This design was run with modified .lib files in place of the original ASAP7 PDK's. Gate delays, capacitances and power were changed (see the excerpt below), so these are not the results of the original ASAP7. The PDK's .lef, .gds and wire RC files are unchanged.

==> config.mk <==
export PLATFORM = asap7
export DESIGN_NAME = bf16_mul_pipe
export DESIGN_NICKNAME = d
export VERILOG_FILES = /design/src/rtl/bf16_mul_pipe_pkg.sv /design/src/rtl/bf16_class.sv /design/src/rtl/bf16_round_pack.sv /design/src/rtl/bf16_mul_pipe.sv
export SDC_FILE = /design/constraint.sdc
export NUM_CORES = 1
export LEC_CHECK = 0
export BC_NLDM_LIB_FILES = /design/modified/asap7sc7p5t_AO_RVT_FF_nldm_211120.lib /design/modified/asap7sc7p5t_INVBUF_RVT_FF_nldm_220122.lib /design/modified/asap7sc7p5t_OA_RVT_FF_nldm_211120.lib /design/modified/asap7sc7p5t_SIMPLE_RVT_FF_nldm_211120.lib /design/modified/asap7sc7p5t_SEQ_RVT_FF_nldm_220123.lib
export BUFFER_PORTS_ARGS = -buffer_cell BUFx2_ASAP7_75t_R
export CAP_MARGIN = 30
export CORE_AREA = 1 1 18.7 18.9
export CORNER = BC
export DETAILED_ROUTE_END_ITERATION = 16
export DIE_AREA = 0 0 19.7 19.9
export SLEW_MARGIN = 20
export SYNTH_ARGS = -nofsm -noshare
export SYNTH_HDL_FRONTEND = slang
export SYNTH_HIERARCHICAL = 1
export SYNTH_MINIMUM_KEEP_SIZE = 0
export SYNTH_SLANG_ARGS = --single-unit
==> constraint.sdc <==
# times in ps, capacitances in fF
create_clock -name clk -period 485 [get_ports clk]
set_input_delay 48.5 -clock clk [delete_from_list [all_inputs] [get_ports clk]]
set_output_delay 48.5 -clock clk [all_outputs]
set_load 1 [all_outputs]
==> src/rtl/bf16_mul_pipe_pkg.sv <==
// bf16_mul_pipe_pkg: shared bfloat16 constants, field widths and special-case codes
package bf16_mul_pipe_pkg;
  localparam int BF16_EXP_BIAS = 127;
  localparam int EXP_W = 8;
  localparam int MAN_W = 7;
  localparam logic [15:0] BF16_QNAN = 16'h7FC0;
  localparam logic [15:0] BF16_POS_INF = 16'h7F80;
  localparam logic [15:0] BF16_NEG_INF = 16'hFF80;
  typedef enum logic [1:0] {SPC_NONE, SPC_NAN, SPC_INF, SPC_ZERO} spc_e;
endpackage

==> src/rtl/bf16_class.sv <==
// bf16_class: per-operand bfloat16 classifier; sub_norm_o covers zero as well as subnormals
module bf16_class
  import bf16_mul_pipe_pkg::*;
(
  input  logic [15:0] a_i,
  output logic        inf_o,
  output logic        neg_inf_o,
  output logic        nan_o,
  output logic        sub_norm_o,
  output logic        normal_o
);
  logic [EXP_W-1:0] e;
  logic m_zero;
  assign e = a_i[MAN_W +: EXP_W];
  assign m_zero = a_i[MAN_W-1:0] == '0;
  assign nan_o = &e & ~m_zero;
  assign inf_o = &e & m_zero & ~a_i[15];
  assign neg_inf_o = &e & m_zero & a_i[15];
  assign sub_norm_o = e == '0;
  assign normal_o = ~&e & |e;
endmodule

==> src/rtl/bf16_round_pack.sv <==
// bf16_round_pack: rounds a normalized 8-bit significand, packs bfloat16 and raises flags
module bf16_round_pack
  import bf16_mul_pipe_pkg::*;
#(
  parameter bit          ROUND_RNE = 1'b1,
  parameter logic [15:0] CANON_NAN = BF16_QNAN
) (
  input  logic              sign_i,
  input  logic signed [9:0] exp_i,
  input  logic [7:0]        mant_i,
  input  logic              guard_i,
  input  logic              sticky_i,
  input  spc_e              spc_i,
  output logic [15:0]       result_o,
  output logic              invalid_o,
  output logic              overflow_o,
  output logic              underflow_o,
  output logic              inexact_o
);
  logic inc, spc, ovf, unf;
  logic [8:0] sum;
  logic [6:0] mant;
  logic signed [9:0] exp;
  assign inc = ROUND_RNE & guard_i & (sticky_i | mant_i[0]);
  assign sum = {1'b0, mant_i} + 9'(inc);
  assign mant = sum[8] ? sum[7:1] : sum[6:0];
  assign exp = exp_i + 10'(sum[8]);
  assign spc = spc_i != SPC_NONE;
  assign ovf = ~spc & (exp >= 10'sd255);
  assign unf = ~spc & (exp <= 10'sd0);
  assign result_o = (spc_i == SPC_NAN) ? CANON_NAN
                  : (spc_i == SPC_INF || ovf) ? (sign_i ? BF16_NEG_INF : BF16_POS_INF)
                  : (spc_i == SPC_ZERO || unf) ? {sign_i, 15'h0}
                  : {sign_i, exp[7:0], mant};
  assign invalid_o = spc_i == SPC_NAN;
  assign overflow_o = ovf;
  assign underflow_o = unf;
  assign inexact_o = ~spc & (ovf | unf | guard_i | sticky_i);
endmodule

==> src/rtl/bf16_mul_pipe.sv <==
// bf16_mul_pipe: three-stage valid/ready bfloat16 multiplier (classify, multiply, round/pack)
module bf16_mul_pipe
  import bf16_mul_pipe_pkg::*;
#(
  parameter bit          ROUND_RNE = 1'b1,
  parameter logic [15:0] CANON_NAN = BF16_QNAN
) (
  input  logic        clk,
  input  logic        rst,
  input  logic        in_valid,
  output logic        in_ready,
  input  logic [15:0] A,
  input  logic [15:0] B,
  output logic        out_valid,
  input  logic        out_ready,
  output logic [15:0] Result,
  output logic        Invalid,
  output logic        Overflow,
  output logic        Underflow,
  output logic        Inexact
);
  logic a_inf, a_ninf, a_nan, a_sub, a_norm;
  logic b_inf, b_ninf, b_nan, b_sub, b_norm;
  logic s1_adv, s2_adv, s3_adv;
  logic s1_valid_q, s2_valid_q, s3_valid_q;
  logic s1_sign_q, s2_sign_q;
  spc_e s1_spc_d, s1_spc_q, s2_spc_q;
  logic signed [9:0] s1_exp_d, s1_exp_q, s2_exp_d, s2_exp_q;
  logic [7:0] s1_ma_q, s1_mb_q, s2_mant_d, s2_mant_q;
  logic s2_g_d, s2_g_q, s2_s_d, s2_s_q;
  logic [15:0] p, rp_res, res_q;
  logic rp_inv, rp_ovf, rp_unf, rp_inx;
  logic inv_q, ovf_q, unf_q, inx_q;
  bf16_class u_cls_a (.a_i(A), .inf_o(a_inf), .neg_inf_o(a_ninf), .nan_o(a_nan), .sub_norm_o(a_sub), .normal_o(a_norm));
  bf16_class u_cls_b (.a_i(B), .inf_o(b_inf), .neg_inf_o(b_ninf), .nan_o(b_nan), .sub_norm_o(b_sub), .normal_o(b_norm));
  assign s3_adv = ~s3_valid_q | out_ready;
  assign s2_adv = ~s2_valid_q | s3_adv;
  assign s1_adv = ~s1_valid_q | s2_adv;
  assign in_ready = s1_adv;
  assign s1_spc_d = (a_nan | b_nan) ? SPC_NAN
                  : (a_inf | a_ninf | b_inf | b_ninf) ? ((a_sub | b_sub) ? SPC_NAN : SPC_INF)
                  : (a_norm & b_norm) ? SPC_NONE : SPC_ZERO;
  assign s1_exp_d = 10'(A[MAN_W +: EXP_W]) + 10'(B[MAN_W +: EXP_W]) - 10'(BF16_EXP_BIAS);
  always_ff @(posedge clk) begin
    if (rst) s1_valid_q <= 1'b0;
    else if (s1_adv) begin
      s1_valid_q <= in_valid;
      s1_sign_q <= A[15] ^ B[15];
      s1_spc_q <= s1_spc_d;
      s1_exp_q <= s1_exp_d;
      s1_ma_q <= {1'b1, A[MAN_W-1:0]};
      s1_mb_q <= {1'b1, B[MAN_W-1:0]};
    end
  end
  assign p = s1_ma_q * s1_mb_q;
  assign s2_exp_d = s1_exp_q + 10'(p[15]);
  assign s2_mant_d = p[15] ? p[15:8] : p[14:7];
  assign s2_g_d = p[15] ? p[7] : p[6];
  assign s2_s_d = p[15] ? |p[6:0] : |p[5:0];
  always_ff @(posedge clk) begin
    if (rst) s2_valid_q <= 1'b0;
    else if (s2_adv) begin
      s2_valid_q <= s1_valid_q;
      s2_sign_q <= s1_sign_q;
      s2_spc_q <= s1_spc_q;
      s2_exp_q <= s2_exp_d;
      s2_mant_q <= s2_mant_d;
      s2_g_q <= s2_g_d;
      s2_s_q <= s2_s_d;
    end
  end
  bf16_round_pack #(.ROUND_RNE(ROUND_RNE), .CANON_NAN(CANON_NAN)) u_rp (
    .sign_i(s2_sign_q), .exp_i(s2_exp_q), .mant_i(s2_mant_q), .guard_i(s2_g_q),
    .sticky_i(s2_s_q), .spc_i(s2_spc_q), .result_o(rp_res), .invalid_o(rp_inv),
    .overflow_o(rp_ovf), .underflow_o(rp_unf), .inexact_o(rp_inx)
  );
  always_ff @(posedge clk) begin
    if (rst) begin
      s3_valid_q <= 1'b0;
      res_q <= 16'h0000;
      {inv_q, ovf_q, unf_q, inx_q} <= 4'b0000;
    end else if (s3_adv) begin
      s3_valid_q <= s2_valid_q;
      res_q <= rp_res;
      {inv_q, ovf_q, unf_q, inx_q} <= {rp_inv, rp_ovf, rp_unf, rp_inx};
    end
  end
  assign out_valid = s3_valid_q;
  assign Result = res_q;
  assign Invalid = inv_q;
  assign Overflow = ovf_q;
  assign Underflow = unf_q;
  assign Inexact = inx_q;
endmodule

==> asap7_excerpts/config.mk <==
# Excerpt of asap7/config.mk
# A value set with ?= is a default, which the design's own settings replace.
export DONT_USE_CELLS          = *x1p*_ASAP7* *xp*_ASAP7*
export DONT_USE_CELLS          += SDF* ICG*
export IO_PLACER_H             ?= M4
export IO_PLACER_V             ?= M5
export MIN_ROUTING_LAYER       ?= M2
export MIN_CLK_ROUTING_LAYER   ?= M4
export MAX_ROUTING_LAYER       ?= M7
==> asap7_excerpts/tech.lef <==
# Excerpt of asap7/lef/asap7_tech_1x_201209.lef
LAYER M1
  TYPE ROUTING ;
  DIRECTION VERTICAL ;
  PITCH 0.036 ;
  WIDTH 0.018 ;
END M1
LAYER M2
  TYPE ROUTING ;
  DIRECTION HORIZONTAL ;
  WIDTH 0.018 ;
  PITCH 0.045 0.036 ;
END M2
LAYER M3
  TYPE ROUTING ;
  DIRECTION VERTICAL ;
  PITCH 0.036 ;
  WIDTH 0.018 ;
END M3
LAYER M4
  TYPE ROUTING ;
  DIRECTION HORIZONTAL ;
  PITCH 0.048 ;
  WIDTH 0.024 ;
END M4
LAYER M5
  TYPE ROUTING ;
  DIRECTION VERTICAL ;
  PITCH 0.048 ;
  WIDTH 0.024 ;
END M5
LAYER M6
  TYPE ROUTING ;
  DIRECTION HORIZONTAL ;
  PITCH 0.064 ;
  WIDTH 0.032 ;
END M6
LAYER M7
  TYPE ROUTING ;
  DIRECTION VERTICAL ;
  PITCH 0.064 ;
  WIDTH 0.032 ;
  TYPE ROUTING ;
  DIRECTION VERTICAL ;
END M7
# Excerpt of asap7/lef/asap7sc7p5t_28_R_1x_220121a.lef
SITE asap7sc7p5t
  CLASS CORE ;
  SIZE 0.054 BY 0.270 ;
END asap7sc7p5t
==> asap7_excerpts/setRC.tcl <==
# Excerpt of asap7/setRC.tcl
# kohm/um and fF/um, for estimates until the routed wires are extracted.
set_layer_rc -layer M2 -resistance 4.62311E-02 -capacitance 1.84542E-01
set_layer_rc -layer M3 -resistance 3.63251E-02 -capacitance 1.53955E-01
set_layer_rc -layer M4 -resistance 2.03083E-02 -capacitance 1.89434E-01
set_layer_rc -layer M5 -resistance 1.93005E-02 -capacitance 1.71593E-01
set_layer_rc -layer M6 -resistance 1.18619E-02 -capacitance 1.76146E-01
set_layer_rc -layer M7 -resistance 1.25311E-02 -capacitance 1.47030E-01
set_wire_rc -signal -resistance 3.23151E-02 -capacitance 1.73323E-01
set_wire_rc -clock -resistance 5.13971E-02 -capacitance 1.44549E-01
==> asap7_excerpts/modified/cells.lib <==
/* Modified .lib (not the original ASAP7 values) */
/* An excerpt, not the whole library; the values are the modified ones that the flow read. It holds,
   for a selection of cell families, the type with the most total area after synthesis of run 1.
   Some cells of the worst setup path after layout of run 1 are included. Some of that path's arcs
   have their delay table, with only the index points near the path's slews and loads. Of an arc's
   conditions, only those that set its delay on the path are kept. The other tables are samples, cut
   to their first index points. Units and nominal conditions, the same in each file, are given once.
   Everything else is left out. */
/* /design/modified/asap7sc7p5t_AO_RVT_FF_nldm_211120.lib (modified) */
library (asap7sc7p5t_AO_RVT_FF_nldm_211120) {
  delay_model : table_lookup;
  capacitive_load_unit (1,ff);
  leakage_power_unit : "1pW";
  time_unit : "1ps";
  voltage_unit : "1V";
  nom_voltage : 0.77;
  lu_table_template (delay_template_7x7_x1) {
    variable_1 : input_net_transition;
    variable_2 : total_output_net_capacitance;
  }
  cell (AO21x1_ASAP7_75t_R) {
    area : 0.08748;
    leakage_power () {
      value : 147.627;
    }
    pin (Y) {
      direction : output;
      function : "(A1 * A2) + (B)";
      max_capacitance : 46.08;
    }
    pin (A1) {
      direction : input;
      capacitance : 0.564207;
    }
    pin (A2) {
      direction : input;
      capacitance : 0.577097;
    }
    pin (B) {
      direction : input;
      capacitance : 0.577361;
    }
  }
  cell (AO221x1_ASAP7_75t_R) {
    area : 0.1458;
    pin (Y) {
      direction : output;
      function : "(A1 * A2) + (B1 * B2) + (C)";
      max_capacitance : 46.08;
      timing () {
        related_pin : "C";
        timing_sense : positive_unate;
        timing_type : combinational;
        when : "(A1 * !A2 * !B1 * !B2)";
        cell_rise (delay_template_7x7_x1) {
          index_1 ("5, 10");
          index_2 ("0.72, 1.44, 2.88");
          values ( \
            "9.16688, 10.6903, 13.4262", \
            "10.276, 11.7968, 14.5321" \
          );
        }
      }
    }
    pin (A1) {
      direction : input;
      capacitance : 0.477202;
    }
    pin (A2) {
      direction : input;
      capacitance : 0.446093;
    }
    pin (B1) {
      direction : input;
      capacitance : 0.519096;
    }
    pin (B2) {
      direction : input;
      capacitance : 0.489203;
    }
    pin (C) {
      direction : input;
      capacitance : 0.486315;
    }
  }
}
/* /design/modified/asap7sc7p5t_INVBUF_RVT_FF_nldm_220122.lib (modified) */
library (asap7sc7p5t_INVBUF_RVT_FF_nldm_211120) {
  lu_table_template (delay_template_7x7_x1) {
    variable_1 : input_net_transition;
    variable_2 : total_output_net_capacitance;
  }
  cell (BUFx2_ASAP7_75t_R) {
    area : 0.0729;
    leakage_power () {
      value : 220.056;
    }
    pin (Y) {
      direction : output;
      function : "A";
      max_capacitance : 92.16;
      timing () {
        related_pin : "A";
        timing_sense : positive_unate;
        timing_type : combinational;
        cell_rise (delay_template_7x7_x1) {
          index_1 ("5, 10");
          index_2 ("1.44, 2.88, 5.76");
          values ( \
            "11.1647, 13.1768, 16.7448", \
            "12.5062, 14.5133, 18.0834" \
          );
        }
      }
    }
    pin (A) {
      direction : input;
      capacitance : 0.55396;
    }
  }
  cell (INVx1_ASAP7_75t_R) {
    area : 0.04374;
    leakage_power () {
      value : 72.0818;
    }
    pin (Y) {
      direction : output;
      function : "!A";
      max_capacitance : 46.08;
      timing () {
        related_pin : "A";
        timing_sense : negative_unate;
        timing_type : combinational;
        cell_rise (delay_template_7x7_x1) {
          index_1 ("5, 10, 20, 40");
          index_2 ("1.44, 2.88, 5.76");
          values ( \
            "4.40543, 6.78193, 11.4693", \
            "5.43889, 7.80468, 12.5164", \
            "7.16385, 9.96607, 14.6803", \
            "9.53944, 13.2932, 18.9773" \
          );
        }
      }
    }
    pin (A) {
      direction : input;
      capacitance : 0.622182;
    }
  }
}
/* /design/modified/asap7sc7p5t_OA_RVT_FF_nldm_211120.lib (modified) */
library (asap7sc7p5t_OA_RVT_FF_nldm_211120) {
  lu_table_template (delay_template_7x7_x1) {
    variable_1 : input_net_transition;
    variable_2 : total_output_net_capacitance;
  }
  cell (OA211x2_ASAP7_75t_R) {
    area : 0.11664;
    leakage_power () {
      value : 188.976;
    }
    pin (Y) {
      direction : output;
      function : "(A1 * B * C) + (A2 * B * C)";
      max_capacitance : 92.16;
      timing () {
        related_pin : "C";
        timing_sense : positive_unate;
        timing_type : combinational;
        when : "(A1 * A2 * B)";
        cell_fall (delay_template_7x7_x1) {
          index_1 ("5, 10");
          index_2 ("1.44, 2.88");
          values ( \
            "16.5577, 18.3293", \
            "17.4891, 19.2689" \
          );
        }
      }
    }
    pin (A1) {
      direction : input;
      capacitance : 0.562813;
    }
    pin (A2) {
      direction : input;
      capacitance : 0.593236;
    }
    pin (B) {
      direction : input;
      capacitance : 0.454498;
    }
    pin (C) {
      direction : input;
      capacitance : 0.465151;
    }
  }
}
/* /design/modified/asap7sc7p5t_SIMPLE_RVT_FF_nldm_211120.lib (modified) */
library (asap7sc7p5t_SIMPLE_RVT_FF_nldm_250407) {
  lu_table_template (delay_template_7x7) {
    variable_1 : input_net_transition;
    variable_2 : total_output_net_capacitance;
  }
  power_lut_template (power_template_7x7) {
    variable_1 : input_transition_time;
    variable_2 : total_output_net_capacitance;
  }
  cell (AND2x2_ASAP7_75t_R) {
    area : 0.08748;
    cell_leakage_power : 145.309;
    leakage_power () {
      value : 145.309;
    }
    pin (Y) {
      direction : output;
      function : "(A * B)";
      max_capacitance : 92.16;
    }
    pin (A) {
      direction : input;
      capacitance : 0.52594;
    }
    pin (B) {
      direction : input;
      capacitance : 0.53662;
    }
  }
  cell (AND4x1_ASAP7_75t_R) {
    area : 0.10206;
    pin (Y) {
      direction : output;
      function : "(A * B * C * D)";
      max_capacitance : 46.08;
      timing () {
        related_pin : "D";
        timing_sense : positive_unate;
        timing_type : combinational;
        cell_rise (delay_template_7x7) {
          index_1 ("10, 20");
          index_2 ("1.44, 2.88, 5.76");
          values ( \
            "19.2669, 22.9907, 29.4574", \
            "20.0675, 23.7884, 30.258" \
          );
        }
      }
    }
    pin (A) {
      direction : input;
      capacitance : 0.611559;
    }
    pin (B) {
      direction : input;
      capacitance : 0.570889;
    }
    pin (C) {
      direction : input;
      capacitance : 0.569263;
    }
    pin (D) {
      direction : input;
      capacitance : 0.585952;
    }
  }
  cell (FAx1_ASAP7_75t_R) {
    area : 0.20412;
    cell_leakage_power : 219.599;
    leakage_power () {
      value : 219.599;
    }
    pin (CON) {
      direction : output;
      function : "(!A * !B) + (!A * !CI) + (!B * !CI)";
      max_capacitance : 46.08;
      timing () {
        related_pin : "B";
        timing_sense : negative_unate;
        timing_type : combinational;
        when : "(!A * CI)";
        cell_rise (delay_template_7x7) {
          index_1 ("20, 40, 80, 160");
          index_2 ("1.44, 2.88, 5.76");
          values ( \
            "19.6832, 26.1348, 38.7779", \
            "24.7307, 31.4425, 44.1303", \
            "31.9784, 40.6154, 54.973", \
            "42.1349, 53.2135, 71.8973" \
          );
        }
      }
      internal_power () {
        related_pin : "CI";
        rise_power (power_template_7x7) {
          index_1 ("5, 10");
          index_2 ("0.72, 1.44, 2.88");
          values ( \
            "0.732935, 0.737983, 0.741701", \
            "0.722149, 0.730064, 0.736901" \
          );
        }
      }
    }
    pin (SN) {
      direction : output;
      function : "(A * B * !CI) + (A * !B * CI) + (!A * B * CI) + (!A * !B * !CI)";
      max_capacitance : 46.08;
    }
    pin (A) {
      direction : input;
      capacitance : 2.16588;
    }
    pin (B) {
      direction : input;
      capacitance : 2.3765;
    }
    pin (CI) {
      direction : input;
      capacitance : 1.75037;
    }
  }
  cell (NAND2x1_ASAP7_75t_R) {
    area : 0.08748;
    cell_leakage_power : 124.869;
    leakage_power () {
      value : 124.869;
    }
    pin (Y) {
      direction : output;
      function : "(!A) + (!B)";
      max_capacitance : 46.08;
      timing () {
        related_pin : "A";
        timing_sense : negative_unate;
        timing_type : combinational;
        cell_rise (delay_template_7x7) {
          index_1 ("80, 160");
          index_2 ("0.72, 1.44, 2.88");
          values ( \
            "14.0288, 16.5337, 20.8674", \
            "19.7937, 23.1181, 28.8236" \
          );
        }
      }
    }
    pin (A) {
      direction : input;
      capacitance : 1.03582;
    }
    pin (B) {
      direction : input;
      capacitance : 1.03733;
    }
  }
  cell (NOR2x1_ASAP7_75t_R) {
    area : 0.08748;
    cell_leakage_power : 68.8093;
    leakage_power () {
      value : 68.8093;
    }
    pin (Y) {
      direction : output;
      function : "(!A * !B)";
      max_capacitance : 46.08;
      internal_power () {
        related_pin : "B";
        rise_power (power_template_7x7) {
          index_1 ("5, 10, 20");
          index_2 ("0.72, 1.44, 2.88");
          values ( \
            "0.845027, 0.864555, 0.880262", \
            "0.823314, 0.839509, 0.860852", \
            "0.819478, 0.827695, 0.841306" \
          );
        }
      }
    }
    pin (A) {
      direction : input;
      capacitance : 1.28554;
    }
    pin (B) {
      direction : input;
      capacitance : 1.30294;
    }
  }
  cell (NOR2x2_ASAP7_75t_R) {
    area : 0.1458;
    pin (Y) {
      direction : output;
      function : "(!A * !B)";
      max_capacitance : 92.16;
      timing () {
        related_pin : "B";
        timing_sense : negative_unate;
        timing_type : combinational;
        cell_fall (delay_template_7x7) {
          index_1 ("10, 20");
          index_2 ("5.76, 11.52, 23.04");
          values ( \
            "7.88132, 12.1179, 20.4739", \
            "9.76302, 14.061, 22.4455" \
          );
        }
      }
    }
    pin (A) {
      direction : input;
      capacitance : 2.48781;
    }
    pin (B) {
      direction : input;
      capacitance : 2.62736;
    }
  }
  cell (OR2x2_ASAP7_75t_R) {
    area : 0.08748;
    cell_leakage_power : 287.289;
    leakage_power () {
      value : 287.289;
    }
    pin (Y) {
      direction : output;
      function : "(A) + (B)";
      max_capacitance : 92.16;
    }
    pin (A) {
      direction : input;
      capacitance : 0.72339;
    }
    pin (B) {
      direction : input;
      capacitance : 0.720773;
    }
  }
  cell (OR4x1_ASAP7_75t_R) {
    area : 0.10206;
    pin (Y) {
      direction : output;
      function : "(A) + (B) + (C) + (D)";
      max_capacitance : 46.08;
      timing () {
        related_pin : "C";
        timing_sense : positive_unate;
        timing_type : combinational;
        cell_fall (delay_template_7x7) {
          index_1 ("20, 40, 80");
          index_2 ("0.72, 1.44, 2.88");
          values ( \
            "20.4768, 22.5973, 26.0827", \
            "22.6785, 24.8791, 28.4082", \
            "26.1161, 28.3739, 32.0173" \
          );
        }
      }
    }
    pin (A) {
      direction : input;
      capacitance : 0.827732;
    }
    pin (B) {
      direction : input;
      capacitance : 0.773193;
    }
    pin (C) {
      direction : input;
      capacitance : 0.771541;
    }
    pin (D) {
      direction : input;
      capacitance : 0.794358;
    }
  }
  cell (XNOR2x2_ASAP7_75t_R) {
    area : 0.16038;
    cell_leakage_power : 284.032;
    leakage_power () {
      value : 284.032;
    }
    pin (Y) {
      direction : output;
      function : "(A * B) + (!A * !B)";
      max_capacitance : 92.16;
      timing () {
        related_pin : "A";
        timing_sense : non_unate;
        timing_type : combinational;
        cell_rise (delay_template_7x7) {
          index_1 ("5, 10, 20");
          index_2 ("1.44, 2.88");
          values ( \
            "14.7221, 16.3319", \
            "15.5424, 17.1561", \
            "16.9782, 18.5898" \
          );
        }
      }
    }
    pin (A) {
      direction : input;
      capacitance : 1.03895;
    }
    pin (B) {
      direction : input;
      capacitance : 0.973766;
    }
  }
}
/* /design/modified/asap7sc7p5t_SEQ_RVT_FF_nldm_220123.lib (modified) */
library (asap7sc7p5t_SEQ_RVT_FF_nldm_220123) {
  lu_table_template (delay_template_7x7) {
    variable_1 : input_net_transition;
    variable_2 : total_output_net_capacitance;
  }
  power_lut_template (passive_power_template_7x1) {
    variable_1 : input_transition_time;
  }
  cell (DFFHQNx1_ASAP7_75t_R) {
    area : 0.2916;
    leakage_power () {
      value : 210.977;
    }
    pin (QN) {
      direction : output;
      function : "IQN";
      max_capacitance : 46.08;
      timing () {
        related_pin : "CLK";
        timing_sense : non_unate;
        timing_type : rising_edge;
        cell_fall (delay_template_7x7) {
          index_1 ("5, 10, 20");
          index_2 ("5.76, 11.52, 23.04");
          values ( \
            "36.8106, 47.5983, 67.4962", \
            "37.9264, 48.7033, 68.6131", \
            "39.9068, 50.7058, 70.5944" \
          );
        }
      }
    }
    pin (CLK) {
      direction : input;
      capacitance : 0.668173;
      internal_power () {
        when : "(!D * !QN)";
        fall_power (passive_power_template_7x1) {
          index_1 ("5, 10, 20");
          values ( \
            "0.82483, 0.818172, 0.812246" \
          );
        }
      }
    }
    pin (D) {
      direction : input;
      capacitance : 0.795328;
    }
    ff (IQN,IQNN) {
      clocked_on : "CLK";
      next_state : "!D";
    }
  }
}
The following results are with the modified .lib, not the original.
-- Use of the excerpt's cells after synthesis of run 1
- cells by type (library cell ; number ; area (sq um)):
    DFFHQNx1 ; 73 ; 21.287
    FAx1 ; 41 ; 8.369
    NOR2x1 ; 68 ; 5.949
    XNOR2x2 ; 34 ; 5.453
    INVx1 ; 119 ; 5.205
    NAND2x1 ; 50 ; 4.374
    AO21x1 ; 47 ; 4.112
    OA211x2 ; 31 ; 3.616
    AND2x2 ; 39 ; 3.412
    BUFx2 ; 33 ; 2.406
    OR2x2 ; 25 ; 2.187
    OR4x1 ; 15 ; 1.531
    AND4x1 ; 6 ; 0.612
    AO221x1 ; 3 ; 0.437
    NOR2x2 ; 1 ; 0.146
    types not in the excerpt (32) ; 185 ; 23.459
    total ; 770 ; 92.554

-- Cell delays on the worst setup path of the routed design of run 1
With extracted wires. A load is pins plus wire; the timer also models wire resistance, so a delay can differ from the table's value at that load.
- path kind: reg-to-reg
- clock arrival at the launching flip-flop: 43.0 ps
- arc by arc (library cell ; timing arc ; edges ; wire delay to the input (ps) ; slew at the input (ps) ; load (fF) ; cell delay (ps) ; output arrival (ps)):
    DFFHQNx1 ; CLK -> QN ; rise -> fall ; 0.0 ; 19.6 ; 13.58 ; 53.5 ; 96.6
    FAx1 ; A -> CON ; fall -> rise ; 1.1 ; 57.7 ; 2.26 ; 28.6 ; 126.2
    FAx1 ; CON -> SN ; rise -> fall ; 0.0 ; 39.6 ; 0.67 ; 11.4 ; 137.6
    INVx1 ; A -> Y ; fall -> rise ; 0.0 ; 23.1 ; 2.59 ; 9.8 ; 147.5
    FAx1 ; B -> SN ; rise -> fall ; 0.2 ; 13.1 ; 2.47 ; 42.5 ; 190.2
    FAx1 ; B -> CON ; fall -> rise ; 0.2 ; 45.0 ; 4.63 ; 40.4 ; 230.7
    FAx1 ; CON -> SN ; rise -> fall ; 0.0 ; 60.4 ; 0.74 ; 13.3 ; 244.0
    INVx1 ; A -> Y ; fall -> rise ; 0.0 ; 19.2 ; 1.79 ; 7.7 ; 251.7
    FAx1 ; CI -> SN ; rise -> fall ; 0.1 ; 9.8 ; 5.12 ; 69.5 ; 321.3
    NAND2x1 ; A -> Y ; fall -> rise ; 0.2 ; 87.8 ; 1.47 ; 17.2 ; 338.7
    AND4x1 ; D -> Y ; rise -> rise ; 0.2 ; 18.3 ; 1.51 ; 20.1 ; 359.0
    AO211x2 ; A2 -> Y ; rise -> rise ; 0.1 ; 11.7 ; 0.63 ; 13.6 ; 372.7
    AO221x1 ; C -> Y ; rise -> rise ; 0.1 ; 4.8 ; 0.67 ; 9.0 ; 381.7
    AO21x1 ; A2 -> Y ; rise -> rise ; 0.1 ; 6.3 ; 1.61 ; 10.5 ; 392.3
    MAJx3 ; A -> Y ; rise -> rise ; 0.2 ; 8.9 ; 7.28 ; 22.6 ; 415.1
    NOR2x2 ; B -> Y ; rise -> fall ; 0.5 ; 17.9 ; 21.05 ; 19.1 ; 434.8
    OR4x1 ; C -> Y ; fall -> fall ; 3.4 ; 41.4 ; 0.56 ; 22.3 ; 460.4
    OA211x2 ; C -> Y ; fall -> fall ; 0.0 ; 7.3 ; 0.86 ; 16.3 ; 476.8
- arrival: 476.8 ps
- required time: 525.1 ps
- path slack: 48.3 ps

The following results are with the modified .lib, not the original.
==> results of run 1 <==
## cell type report
cell class              instances  area, µm²
fillers                      1486        214
multi-input cells             533       62.2
flip-flops and latches         73       21.3
repair buffers                 69       5.61
inverters                     120       5.26
well taps                     132       3.85
clock inverters                 6       1.05
clock buffers                  10       1.04
## metal layers
layer  track usage, %  wire length (µm)
M7                  0                 0
M6                  0                 0
M5              0.887                20
M4               1.86               116
M3               9.37               706
M2               13.1               726
## sequential cells by signal (all words and copies together) (netlist names), 2 cells and up
| name | cells |
|---|---|
| s2_spc_q | 2 |
| s2_exp_q | 10 |
| s1_spc_q | 2 |
| s1_mb_q | 7 |
| s1_ma_q | 7 |
| s1_exp_q | 10 |
| Result | 16 |
| s2_mant_q | 8 |
## cell families (layout without fill, tap and decap cells)
logic type	after synthesis	in the layout
fa+ha+maj	51	51
simple gates	267	267
flops	73	73
compound gates	153	153
xor+xnor	62	62
buf+inv	164	205
## worst max-delay path: stages, from the launching register on
cell and delay [ps]:
DFFHQNx1_ASAP7_75t_R 54, FAx1_ASAP7_75t_R 40, INVx1_ASAP7_75t_R 10, FAx1_ASAP7_75t_R 42
FAx1_ASAP7_75t_R 54, INVx1_ASAP7_75t_R 8, FAx1_ASAP7_75t_R 70, NAND2x1_ASAP7_75t_R 17
AND4x1_ASAP7_75t_R 20, AO211x2_ASAP7_75t_R 14, AO221x1_ASAP7_75t_R 9, AO21x1_ASAP7_75t_R 10
MAJx3_ASAP7_75t_R 23, NOR2x2_ASAP7_75t_R 19, OR4x1_ASAP7_75t_R 22, OA211x2_ASAP7_75t_R 16
## worst max path at each step
| stage | startpoint | end | slack [ps] | depth (start not counted) |
|---|---|---|---|---|
| finish | s1_ma_q[2]$_DFFE_PP_ | s2_exp_q[5]$_DFFE_PP_ | 48 | 15 |
| global route | s1_ma_q[2]$_DFFE_PP_ | s2_exp_q[5]$_DFFE_PP_ | 27 | 15 |
| CTS | s1_ma_q[2]$_DFFE_PP_ | s2_exp_q[5]$_DFFE_PP_ | 49 | 15 |
| detailed placement | s1_ma_q[2]$_DFFE_PP_ | s2_exp_q[9]$_DFFE_PP_ | 51 | 15 |
| global placement | s1_ma_q[2]$_DFFE_PP_ | s2_exp_q[9]$_DFFE_PP_ | 58 | 15 |
| floorplan | s1_mb_q[5]$_DFFE_PP_ | s2_exp_q[5]$_DFFE_PP_ | 59 | 19 |
## through the flow
step	utilization (%)	setup slack (ps)	hold WS, ps	std cells	power [mW]
global route	31.9	26.7	10.4	943	1.59
global placement	31.0	58.1	25.1	925	1.36
floorplan	-	59.2	24.3	770	1.30
detailed placement	31.2	51.1	25.2	927	1.36
CTS	31.9	49.1	11.1	943	1.54
finish	31.9	48.3	11.1	943	1.53
## cells in the final DEF, fill, tap and decap left out, types with 9 or more instances in the layout
cell type and instances:
XOR2x2_ASAP7_75t_R 19, AOI21x1_ASAP7_75t_R 12, AND2x2_ASAP7_75t_R 39, INVx1_ASAP7_75t_R 119, DFFHQNx1_ASAP7_75t_R 73, AO21x1_ASAP7_75t_R 47, MAJx2_ASAP7_75t_R 9, OR5x1_ASAP7_75t_R 9
BUFx4_ASAP7_75t_R 9, XNOR2x2_ASAP7_75t_R 34, NOR2x1_ASAP7_75t_R 68, OR2x2_ASAP7_75t_R 25, BUFx3_ASAP7_75t_R 10, OA21x2_ASAP7_75t_R 29, OR4x1_ASAP7_75t_R 15, NAND2x1_ASAP7_75t_R 50
OR3x1_ASAP7_75t_R 14, BUFx2_ASAP7_75t_R 57, FAx1_ASAP7_75t_R 41, AND3x1_ASAP7_75t_R 17, OA211x2_ASAP7_75t_R 31
## power groups by stage
stage | clock (mW) | combinational (mW) | sequential [mW]
floorplan | 0 | 0.919 | 0.383
global placement | 0 | 0.962 | 0.394
detailed placement | 0 | 0.966 | 0.394
CTS | 0.189 | 0.967 | 0.385
global route | 0.196 | 1.01 | 0.387
finish | 0.186 | 0.959 | 0.384
==> flow_summary.yaml, run 1 <==
worst_setup_path:
  r2r.worst_path.cells: 15
  regToRegSetupSlack_ps: 48
  startpoint_type: "register"
  critPathArrivalTime_ps: 477
  worstReg2RegEnd: "s2_exp_q[5]$_DFFE_PP_"
  rr_startpoint: "s1_ma_q[2]$_DFFE_PP_"
  critical_path_data_required_time_ps: 525
  timing.critical_path.fanout_max: 22
  setup.worst_path.class: "reg -> reg"
  setup.worst_path.end_class: "register"
routing:
  drt_first_pass_iters: 3
  final_routed_wirelength_um: 1570
  final_routed_wire_length_divided_by_cell_count_um: 1.67
  route.vias.total: 5990
  dr.first_iter.drc_count: 154
  detail_route.drc_violations: 0
  detail-route-antenna-nets: 0
  routed_via_count_divided_by_cell_count: 6.35
yosys:
  synth_ff_type: "DFFHQNx1_ASAP7_75t_R"
  synthMostInstantiatedCell: "INVx1_ASAP7_75t_R"
  yosysWarnings: 35
  netlist.area_leader.share_pct: 23.0
  complex_gate_fraction_of_the_synthesized_area_pct: 18.8
  combinational_family_with_the_most_area_after_synthesis: "simple AND/OR/NAND/NOR gates"
  synth.cells.most_frequent: "119 x INVx1_ASAP7_75t_R, 73 x DFFHQNx1_ASAP7_75t_R, 68 x NOR2x1_ASAP7_75t_R, 50 x NAND2x1_ASAP7_75t_R, 47 x AO21x1_ASAP7_75t_R"
  synthTopCellsByArea: "DFFHQNx1_ASAP7_75t_R 23%, FAx1_ASAP7_75t_R 9.0%, NOR2x1_ASAP7_75t_R 6.4%"
  synth-seq-area-share_pct: 23.0
  postSynthAreaPerCell_um2: 0.120
  syn-cell-area_um2: 92.6
  yosys.cell_types.count: 47
  postSynthNetCount: 847
  postSynthCellCount: 770
  synth_top_cell_by_area: "DFFHQNx1_ASAP7_75t_R"
  synthAdderAreaFrac_pct: 10.5
  synth-xor-area-share_pct: 10.9
  synth_simple_gate_area_share_pct: 27.0
  asyncSetResetFlopFracSynth_pct: 0
  yosys_register_bits: 73
timing:
  report.final.slew_viol_count: 0
  finalSetupViolCount: 0
  rsz_0062_raised_after_global_routing: "no"
  hold_viol: 0
  setup_tns_final_ps: 0
  worst_pin_slew_ps: 107
  tightest_slew_margin_relative_to_the_limit_pct: 66.4
  fin_crit_sh_pct: 90.0
  clock-skew-final_ps: 4.76
  finalCriticalPeriod_ps: 437
  timing.fmax_ghz: 2.29
placement:
  placed_inst_area_um2: 98.2
  detailedPlacementHpwl_um: 1280
  port_buffers: 57
  place_congestion: 0.552
pwr:
  power_leakage_nw: 118
  relative_contribution_of_the_clock_network_to_total_power_pct: 12.1
  seqPwrFrac_pct: 25.1
  comb_power_share_pct: 62.7
  vdd_ir_drop_max_uv: 4560
  cellInternalPower_mw: 0.958
  switching_share_pct: 37.3
  power_density_of_the_placed_cells_nw_per_um2: 15200
  power.switching_mw: 0.571
clock_network:
  tritoncts_clock_tree: "built"
  cts.hold.buffers_added: 0
  post_cts_resize_count: 0
  clk_transition_reported_paths_ps: 21
  post-cts-setup-buffer-count: 0
  worstSkewPairLatency_ps: 44
  cts-root-to-sink-buffers: 2
  clock_tree.root_cell: "BUFx4_ASAP7_75t_R"
  cts_max_level: 3
  cts_inserted_buffers: 9
  total_number_of_clock_tree_sinks: 73
min_path:
  min_delay_path_depth: 2
  min_from: "rst"
  hp-class: "in -> reg"
  min_delay_endpoint: "s2_valid_q$_SDFFE_PP0P_"
grt:
  grt_use_total_pct: 5.17
  first_global_vias: 5676
  globalRoute.totalOverflow: 0
  grt_pass1_wl_um: 2680
  grt_max_degree: 32
floorplanning:
  dieWidth_um: 19.7
  die-area_um2: 392
  starting_utilization_of_the_core_area_pct: 29.4
  floorplan.io_pins: 58
  core-area_um2: 315
  rows: 66
  floorplan.die.height_um: 19.9
layout:
  area_delta_synth_final_pct: 8.40
  final_design_area_no_fill_um2: 100
  final_layout_size_suffix_gt1_share_pct: 37.7
  finalNetCount: 883
  antenna-diode-count: 0
job:
  drv.max_cap_violation_count: 0
outcome:
  outcome: "finished, final reports clean"
Power figures use the tool's default switching activity.
==> run 2: changes to the inputs <==
--- a/config.mk
+++ b/config.mk
@@ -5,13 +5,15 @@
 export SDC_FILE = /design/constraint.sdc
 export NUM_CORES = 1
 export LEC_CHECK = 0
+export ABC_AREA = 1
 export BC_NLDM_LIB_FILES = /design/modified/asap7sc7p5t_AO_RVT_FF_nldm_211120.lib /design/modified/asap7sc7p5t_INVBUF_RVT_FF_nldm_220122.lib /design/modified/asap7sc7p5t_OA_RVT_FF_nldm_211120.lib /design/modified/asap7sc7p5t_SIMPLE_RVT_FF_nldm_211120.lib /design/modified/asap7sc7p5t_SEQ_RVT_FF_nldm_220123.lib
 export BUFFER_PORTS_ARGS = -buffer_cell BUFx2_ASAP7_75t_R
 export CAP_MARGIN = 30
-export CORE_AREA = 1 1 18.7 18.9
+export CORE_AREA = 1 1 19.1 19.3
 export CORNER = BC
 export DETAILED_ROUTE_END_ITERATION = 16
-export DIE_AREA = 0 0 19.7 19.9
+export DIE_AREA = 0 0 20.1 20.3
+export GPL_TIMING_DRIVEN = 1
 export SLEW_MARGIN = 20
 export SYNTH_ARGS = -nofsm -noshare
 export SYNTH_HDL_FRONTEND = slang
The following results are with the modified .lib, not the original.
==> run 2 against run 1 <==
  * Global-route usage is 0.30 points lower
  * Flip-flop and latch count stayed put
  * Worst setup slack better by 43 ps
  * Critical path type unchanged
  * Critical endpoint is now s2_mant_q[6]$_DFFE_PP_
==> flow_summary.yaml, run 2 <==
outcome:
  outcome: "finished, final reports clean"
yosys:
  postSynthAreaPerCell_um2: 0.113
  postSynthCellCount: 854
  asyncSetResetFlopFracSynth_pct: 0
  synthTopCellsByArea: "DFFHQNx1_ASAP7_75t_R 22%, NAND2x1_ASAP7_75t_R 9.0%, NOR2x1_ASAP7_75t_R 9.0%"
  synthMostInstantiatedCell: "INVx1_ASAP7_75t_R"
  syn-cell-area_um2: 96.6
  synth_ff_type: "DFFHQNx1_ASAP7_75t_R"
  yosysWarnings: 35
  synth-seq-area-share_pct: 22.0
  yosys_register_bits: 73
  synth_top_cell_by_area: "DFFHQNx1_ASAP7_75t_R"
  yosys.cell_types.count: 40
  postSynthNetCount: 931
  netlist.area_leader.share_pct: 22.0
  synth.cells.most_frequent: "184 x INVx1_ASAP7_75t_R, 99 x NAND2x1_ASAP7_75t_R, 99 x NOR2x1_ASAP7_75t_R, 73 x DFFHQNx1_ASAP7_75t_R, 54 x OA21x2_ASAP7_75t_R"
timing:
  setup_tns_final_ps: 0
  timing.fmax_ghz: 2.54
  hold_viol: 0
  finalSetupViolCount: 0
  rsz_0062_raised_after_global_routing: "no"
  fin_crit_sh_pct: 81.1
  finalCriticalPeriod_ps: 393
  clock-skew-final_ps: 3.21
  worst_hold_slack_ps: 14.6
  tightest_slew_margin_relative_to_the_limit_pct: 59.7
  worst_pin_slew_ps: 129
  report.final.slew_viol_count: 0
  final.setup.worst_slack_ps: 91.5
floorplanning:
  dieWidth_um: 20.1
  core-area_um2: 326
  die-area_um2: 408
  starting_utilization_of_the_core_area_pct: 29.6
  floorplan.die.height_um: 20.3
  rows: 67
  floorplan.io_pins: 58
layout:
  antenna-diode-count: 0
  final_common_cell: "INVx1_ASAP7_75t_R"
  finalNonFillerCells: 1029
  area_delta_synth_final_pct: 8.06
  area.sequential_um2: 21.3
  final_layout_size_suffix_gt1_share_pct: 24.4
  final_cell_mix: "184 x INVx1_ASAP7_75t_R, 99 x NOR2x1_ASAP7_75t_R, 99 x NAND2x1_ASAP7_75t_R"
  multi_input_area_um2: 63.8
  finalNetCount: 967
  largest_reg_flops: 16
  n_fill_cell: 1564
routing:
  routed_via_count_divided_by_cell_count: 5.81
  final_routed_wire_length_divided_by_cell_count_um: 1.51
  detail-route-antenna-nets: 0
  drt_first_pass_iters: 4
  detail_route.drc_violations: 0
  route.vias.total: 5976
  dr.first_iter.drc_count: 153
  final_routed_wirelength_um: 1560
pwr:
  power_leakage_nw: 110
  power_density_of_the_placed_cells_nw_per_um2: 14500
  relative_contribution_of_the_clock_network_to_total_power_pct: 17.8
  power.switching_mw: 0.567
  vdd_ir_drop_max_uv: 4530
  cellInternalPower_mw: 0.943
  comb_power_share_pct: 56.8
  seqPwrFrac_pct: 25.4
  switching_share_pct: 37.6
min_path:
  hp-class: "in -> reg"
placement:
  detailedPlacementHpwl_um: 1350
  place_congestion: 0.548
  detailedPlace.worstSlack_ps: 86.7
  post-place-cells: 1013
  port_buffers: 57
grt:
  grt_use_total_pct: 4.87
  grt_pass1_wl_um: 2630
  globalRoute.totalOverflow: 0
  grt_max_degree: 39
  first_global_vias: 5554
worst_setup_path:
  timing.critical_path.fanout_max: 7
  critPathArrivalTime_ps: 430
  setup.worst_path.end_class: "register"
  critical_path_data_required_time_ps: 521
  setup.worst_path.class: "reg -> reg"
  startpoint_type: "register"
clock_network:
  post_cts_resize_count: 0
  total_number_of_clock_tree_sinks: 73
  tritoncts_clock_tree: "built"
  cts.hold.buffers_added: 0
  worstSkewPairLatency_ps: 43
  cts_inserted_buffers: 9
  cts_max_level: 3
  cts-root-to-sink-buffers: 2
  clk_transition_reported_paths_ps: 19
  clock_tree.root_cell: "BUFx4_ASAP7_75t_R"
  post-cts-setup-buffer-count: 0
job:
  drv.max_cap_violation_count: 0
==> run 2: logic make-up after synthesis <==
group,synth area share [%]
buffers and inverters,11.9
adders and majority gates,9.07
DFF,22.0
xor gates and xnor gates,7.88
AOI/OAI and AO/OA,21.7
and+or+nand+nor,27.4
==> run 2: path summary, 6_finish.rpt <==
check | from | to | slack (ps) | depth (start not counted)
setup / recovery | s1_mb_q[6]$_DFFE_PP_ | s2_mant_q[6]$_DFFE_PP_ | 92 | 16
hold / removal | in_valid | s1_valid_q$_SDFFE_PP0P_ | 15 | 3
setup reg to reg | s1_mb_q[6]$_DFFE_PP_ | s2_mant_q[6]$_DFFE_PP_ | 92 | 16
hold reg to reg | s2_mant_q[3]$_DFFE_PP_ | s2_mant_q[3]$_DFFE_PP_ | 24 | 1
==> run 2: power groups by stage <==
stage                     Clock [mW]  Combinational (mW)  Sequential, mW
after detailed placement           0               0.864           0.394
after global routing           0.278               0.903           0.387
final                          0.269               0.857           0.384
after floorplan                    0               0.821           0.377
after global placement             0               0.859           0.394
after CTS                      0.271               0.864           0.385
==> run 2: metal layers <==
layer / vias up / routed length, µm / track usage, %
M1: 2588 / - / -
M2: 3182 / 733 / 12.5
M3: 186 / 687 / 8.69
M4: 20 / 105 / 1.61
M5: 0 / 30 / 1.03
M6: 0 / 0 / 0
M7: - / 0 / 0
==> run 2: per-stage QoR <==
step	util (%)	total power [mW]	area, µm²
2_1_floorplan	-	1.20	96.6
3_3_place_gp	31.1	1.25	102
3_5_place_dp	31.1	1.26	102
4_1_cts	32.0	1.52	104
5_1_grt	32.0	1.57	104
6_report	32.0	1.51	104
==> run 2: critical path, stage by stage, from the launching register on <==
cell                  delay [ps]
DFFHQNx1_ASAP7_75t_R          48
INVx1_ASAP7_75t_R             15
NAND2x1_ASAP7_75t_R           13
FAx1_ASAP7_75t_R              45
FAx1_ASAP7_75t_R              51
FAx1_ASAP7_75t_R              50
FAx1_ASAP7_75t_R              48
AO21x1_ASAP7_75t_R            17
AOI21x1_ASAP7_75t_R            7
NAND2x1_ASAP7_75t_R            5
AOI21x1_ASAP7_75t_R            8
AOI21x1_ASAP7_75t_R            8
OAI21x1_ASAP7_75t_R            8
INVx1_ASAP7_75t_R              5
FAx1_ASAP7_75t_R              30
OR2x2_ASAP7_75t_R             15
AO22x2_ASAP7_75t_R            10
==> run 2: area by class of cell <==
type	count	share of cell area, %
Clock buffer	14	2.19
Clock inverter	2	0.419
Inverter	191	8.12
Multi-Input combinational cell	558	61.1
Sequential cell	73	20.4
Tap cell	134	3.74
Timing Repair Buffer	57	3.98
==> run 3: changes to the inputs <==
==> constraint.sdc (replaced) <==
# times in ps, capacitances in fF
create_clock -name clk -period 340 [get_ports clk]
set_input_delay 34 -clock clk [delete_from_list [all_inputs] [get_ports clk]]
set_output_delay 34 -clock clk [all_outputs]
set_load 1 [all_outputs]
The following results are with the modified .lib, not the original.
==> run 3 against run 2 <==
  * The run now ends with setup timing unresolved
  * Critical endpoint unchanged
  * Sequential share of layout area is 1.0 points lower
  * Largest power group unchanged
  * Clock-buffer cell count shrank 2
  * Clock power grew 44%
  * Total power up 53%
  * Sequential power grew 39%
  * Combinational power rose by 62%
  * First-iteration DRC count shrank 30%
  * Wire length up 5.1%
  * Cell count up 5.8%
  * Register-to-register slack worse by 92 ps
  * Largest cell class unchanged
==> flow_summary.yaml, run 3 (synthesis results as in run 2) <==
clock_network:
  cts-root-to-sink-buffers: 2
  tritoncts_clock_tree: "built"
  worstSkewPairLatency_ps: 44
  cts_max_level: 3
  total_number_of_clock_tree_sinks: 73
  cts_inserted_buffers: 9
  clk_transition_reported_paths_ps: 21
  clock_tree.root_cell: "BUFx4_ASAP7_75t_R"
placement:
  detailedPlace.worstSlack_ps: -15.3
  post-place-cells: 1045
  detailedPlacementHpwl_um: 1410
  place_congestion: 0.553
  port_buffers: 57
layout:
  final_layout_size_suffix_gt1_share_pct: 30.4
  final_common_cell: "INVx1_ASAP7_75t_R"
  antenna-diode-count: 0
  area_delta_synth_final_pct: 14.2
  finalNetCount: 1027
  n_fill_cell: 1555
  largest_reg_flops: 16
  final_cell_mix: "179 x INVx1_ASAP7_75t_R, 98 x NOR2x1_ASAP7_75t_R, 98 x NAND2x1_ASAP7_75t_R"
  finalNonFillerCells: 1089
worst_setup_path:
  timing.critical_path.slowest_stage_cell: "DFFHQNx2_ASAP7_75t_R"
  timing.critical_path.fanout_max: 5
  setup.worst_path.end_class: "register"
  startpoint_type: "register"
  slowest_delay_ps: 40
  timing.critical_path.max_delay_family: "adder cells"
  critical-path-top-cell-by-count: "FAx1_ASAP7_75t_R"
  critical_path_data_required_time_ps: 382
  critical_path_cell_list: "BUFx6f > NOR2x2 > AND2x4 > FAx1 > XOR2x2 > FAx1 > BUFx3 > FAx1 > FAx1 > INVx1 > FAx1 > AO21x1 > AOI21x1 > NAND2x1 > AOI21x1 > AOI21x1 > OAI21x1 > INVx2 > FAx1 > OR2x2 > AO22x2"
  critPathArrivalTime_ps: 383
  path_buf_inv: 4
  setup.worst_path.class: "reg -> reg"
routing:
  drt_first_pass_iters: 2
  dr.first_iter.drc_count: 107
  final_routed_wirelength_um: 1640
  detail_route.wirelength.m2_um: 761
  routed_via_count_divided_by_cell_count: 5.70
  wl_m3_um: 731
  final_routed_wire_length_divided_by_cell_count_um: 1.50
  detail_route.drc_violations: 0
  route.vias.total: 6209
  detail-route-antenna-nets: 0
  route.m4.wl_um: 112
grt:
  grt_pass1_wl_um: 2750
  grt_max_degree: 38
  first_global_vias: 5864
  globalRoute.totalOverflow: 0
  grt_use_total_pct: 5.07
pwr:
  power_density_of_the_placed_cells_nw_per_um2: 20900
  report.power.total_mw: 2.31
  power_leakage_nw: 124
  vdd_ir_drop_max_uv: 7080
timing:
  worst_pin_slew_ps: 92.2
  finalSetupViolCount: 1
  hold_viol: 0
  tightest_slew_margin_relative_to_the_limit_pct: 71.2
  setup_tns_final_ps: -0.843
  clock-skew-final_ps: 4.06
  timing.fmax_ghz: 2.93
  rsz_0062_raised_after_global_routing: "yes"
  final.setup.worst_slack_ps: -0.843
  report.final.slew_viol_count: 0
  fin_crit_sh_pct: 100
  finalCriticalPeriod_ps: 341
outcome:
  outcome: "finished, violations left"
  failed_checks: "setup timing"
floorplanning:
  starting_utilization_of_the_core_area_pct: 29.6
  rows: 67
  floorplan.io_pins: 58
  dieWidth_um: 20.1
  floorplan.die.height_um: 20.3
  die-area_um2: 408
  core-area_um2: 326
job:
  drv.max_cap_violation_count: 0
min_path:
  hp-class: "in -> reg"
==> run 3: changes by cell type in the layout (fill, tap and decap cells not counted), sizes merged <==
cell,previous run,this run
BUF,71,129
INV,192,194
==> run 3: what timing repair did <==
| action | 4_1_cts | 5_1_grt |
|---|---|---|
| resized for setup | 5 | 3 |
| setup endpoints to repair | 13 | 19 |
| setup buffers | 10 | 15 |
| endpoints found under the hold margin | 1 | 0 |
| hold buffers | 2 | 0 |
| gates cloned | 0 | 1 |
| pin swaps | 8 | 21 |
==> run 3: where the power goes <==
part           switching (mW)  internal, mW
Clock                   0.161         0.227
Combinational           0.655         0.730
Sequential             0.0405         0.492
==> run 3: worst paths after layout <==
path                                from                      to  slack, ps  cells after the start
setup / recovery    s1_mb_q[3]$_DFFE_PP_  s2_mant_q[6]$_DFFE_PP_       -0.8                     21
hold / removal                       rst  out_valid$_SDFFE_PP0P_          7                      3
setup reg to reg    s1_mb_q[3]$_DFFE_PP_  s2_mant_q[6]$_DFFE_PP_       -0.8                     21
hold reg to reg   s2_mant_q[4]$_DFFE_PP_  s2_mant_q[4]$_DFFE_PP_         24                      1
==> run 3: stage by stage <==
step / hold WS (ps) / area [µm²] / utilization (%)
6_report: 7.25 / 110 / 33.8
5_1_grt: 5.68 / 110 / 33.8
4_1_cts: 6.07 / 109 / 33.3
3_5_place_dp: 24.6 / 105 / 32.2
3_3_place_gp: 24.4 / 105 / 32.2
2_1_floorplan: 23.8 / 97.1 / -
==> run 3: routing by layer <==
layer | vias to the layer above | GRT usage, %
M3 | 181 | 9.30
M1 | 2710 | -
M2 | 3284 | 12.8
M5 | 2 | 0.991
M7 | - | 0
M6 | 0 | 0
M4 | 32 | 1.70
==> run 3: worst min-delay path: stages <==
cell and delay, ps:
BUFx2_ASAP7_75t_R 14, AO21x1_ASAP7_75t_R 8, INVx1_ASAP7_75t_R 3
==> run 3: area by class of cell <==
type                            count  area (µm²)  area share [%]
Tap cell                          134        3.91            3.54
Clock buffer                       12        2.03            1.84
Clock inverter                      4       0.758           0.687
Multi-Input combinational cell    558        64.0            58.0
Sequential cell                    73        21.4            19.4
Timing Repair Buffer              117        9.72            8.82
Inverter                          191        8.54            7.75
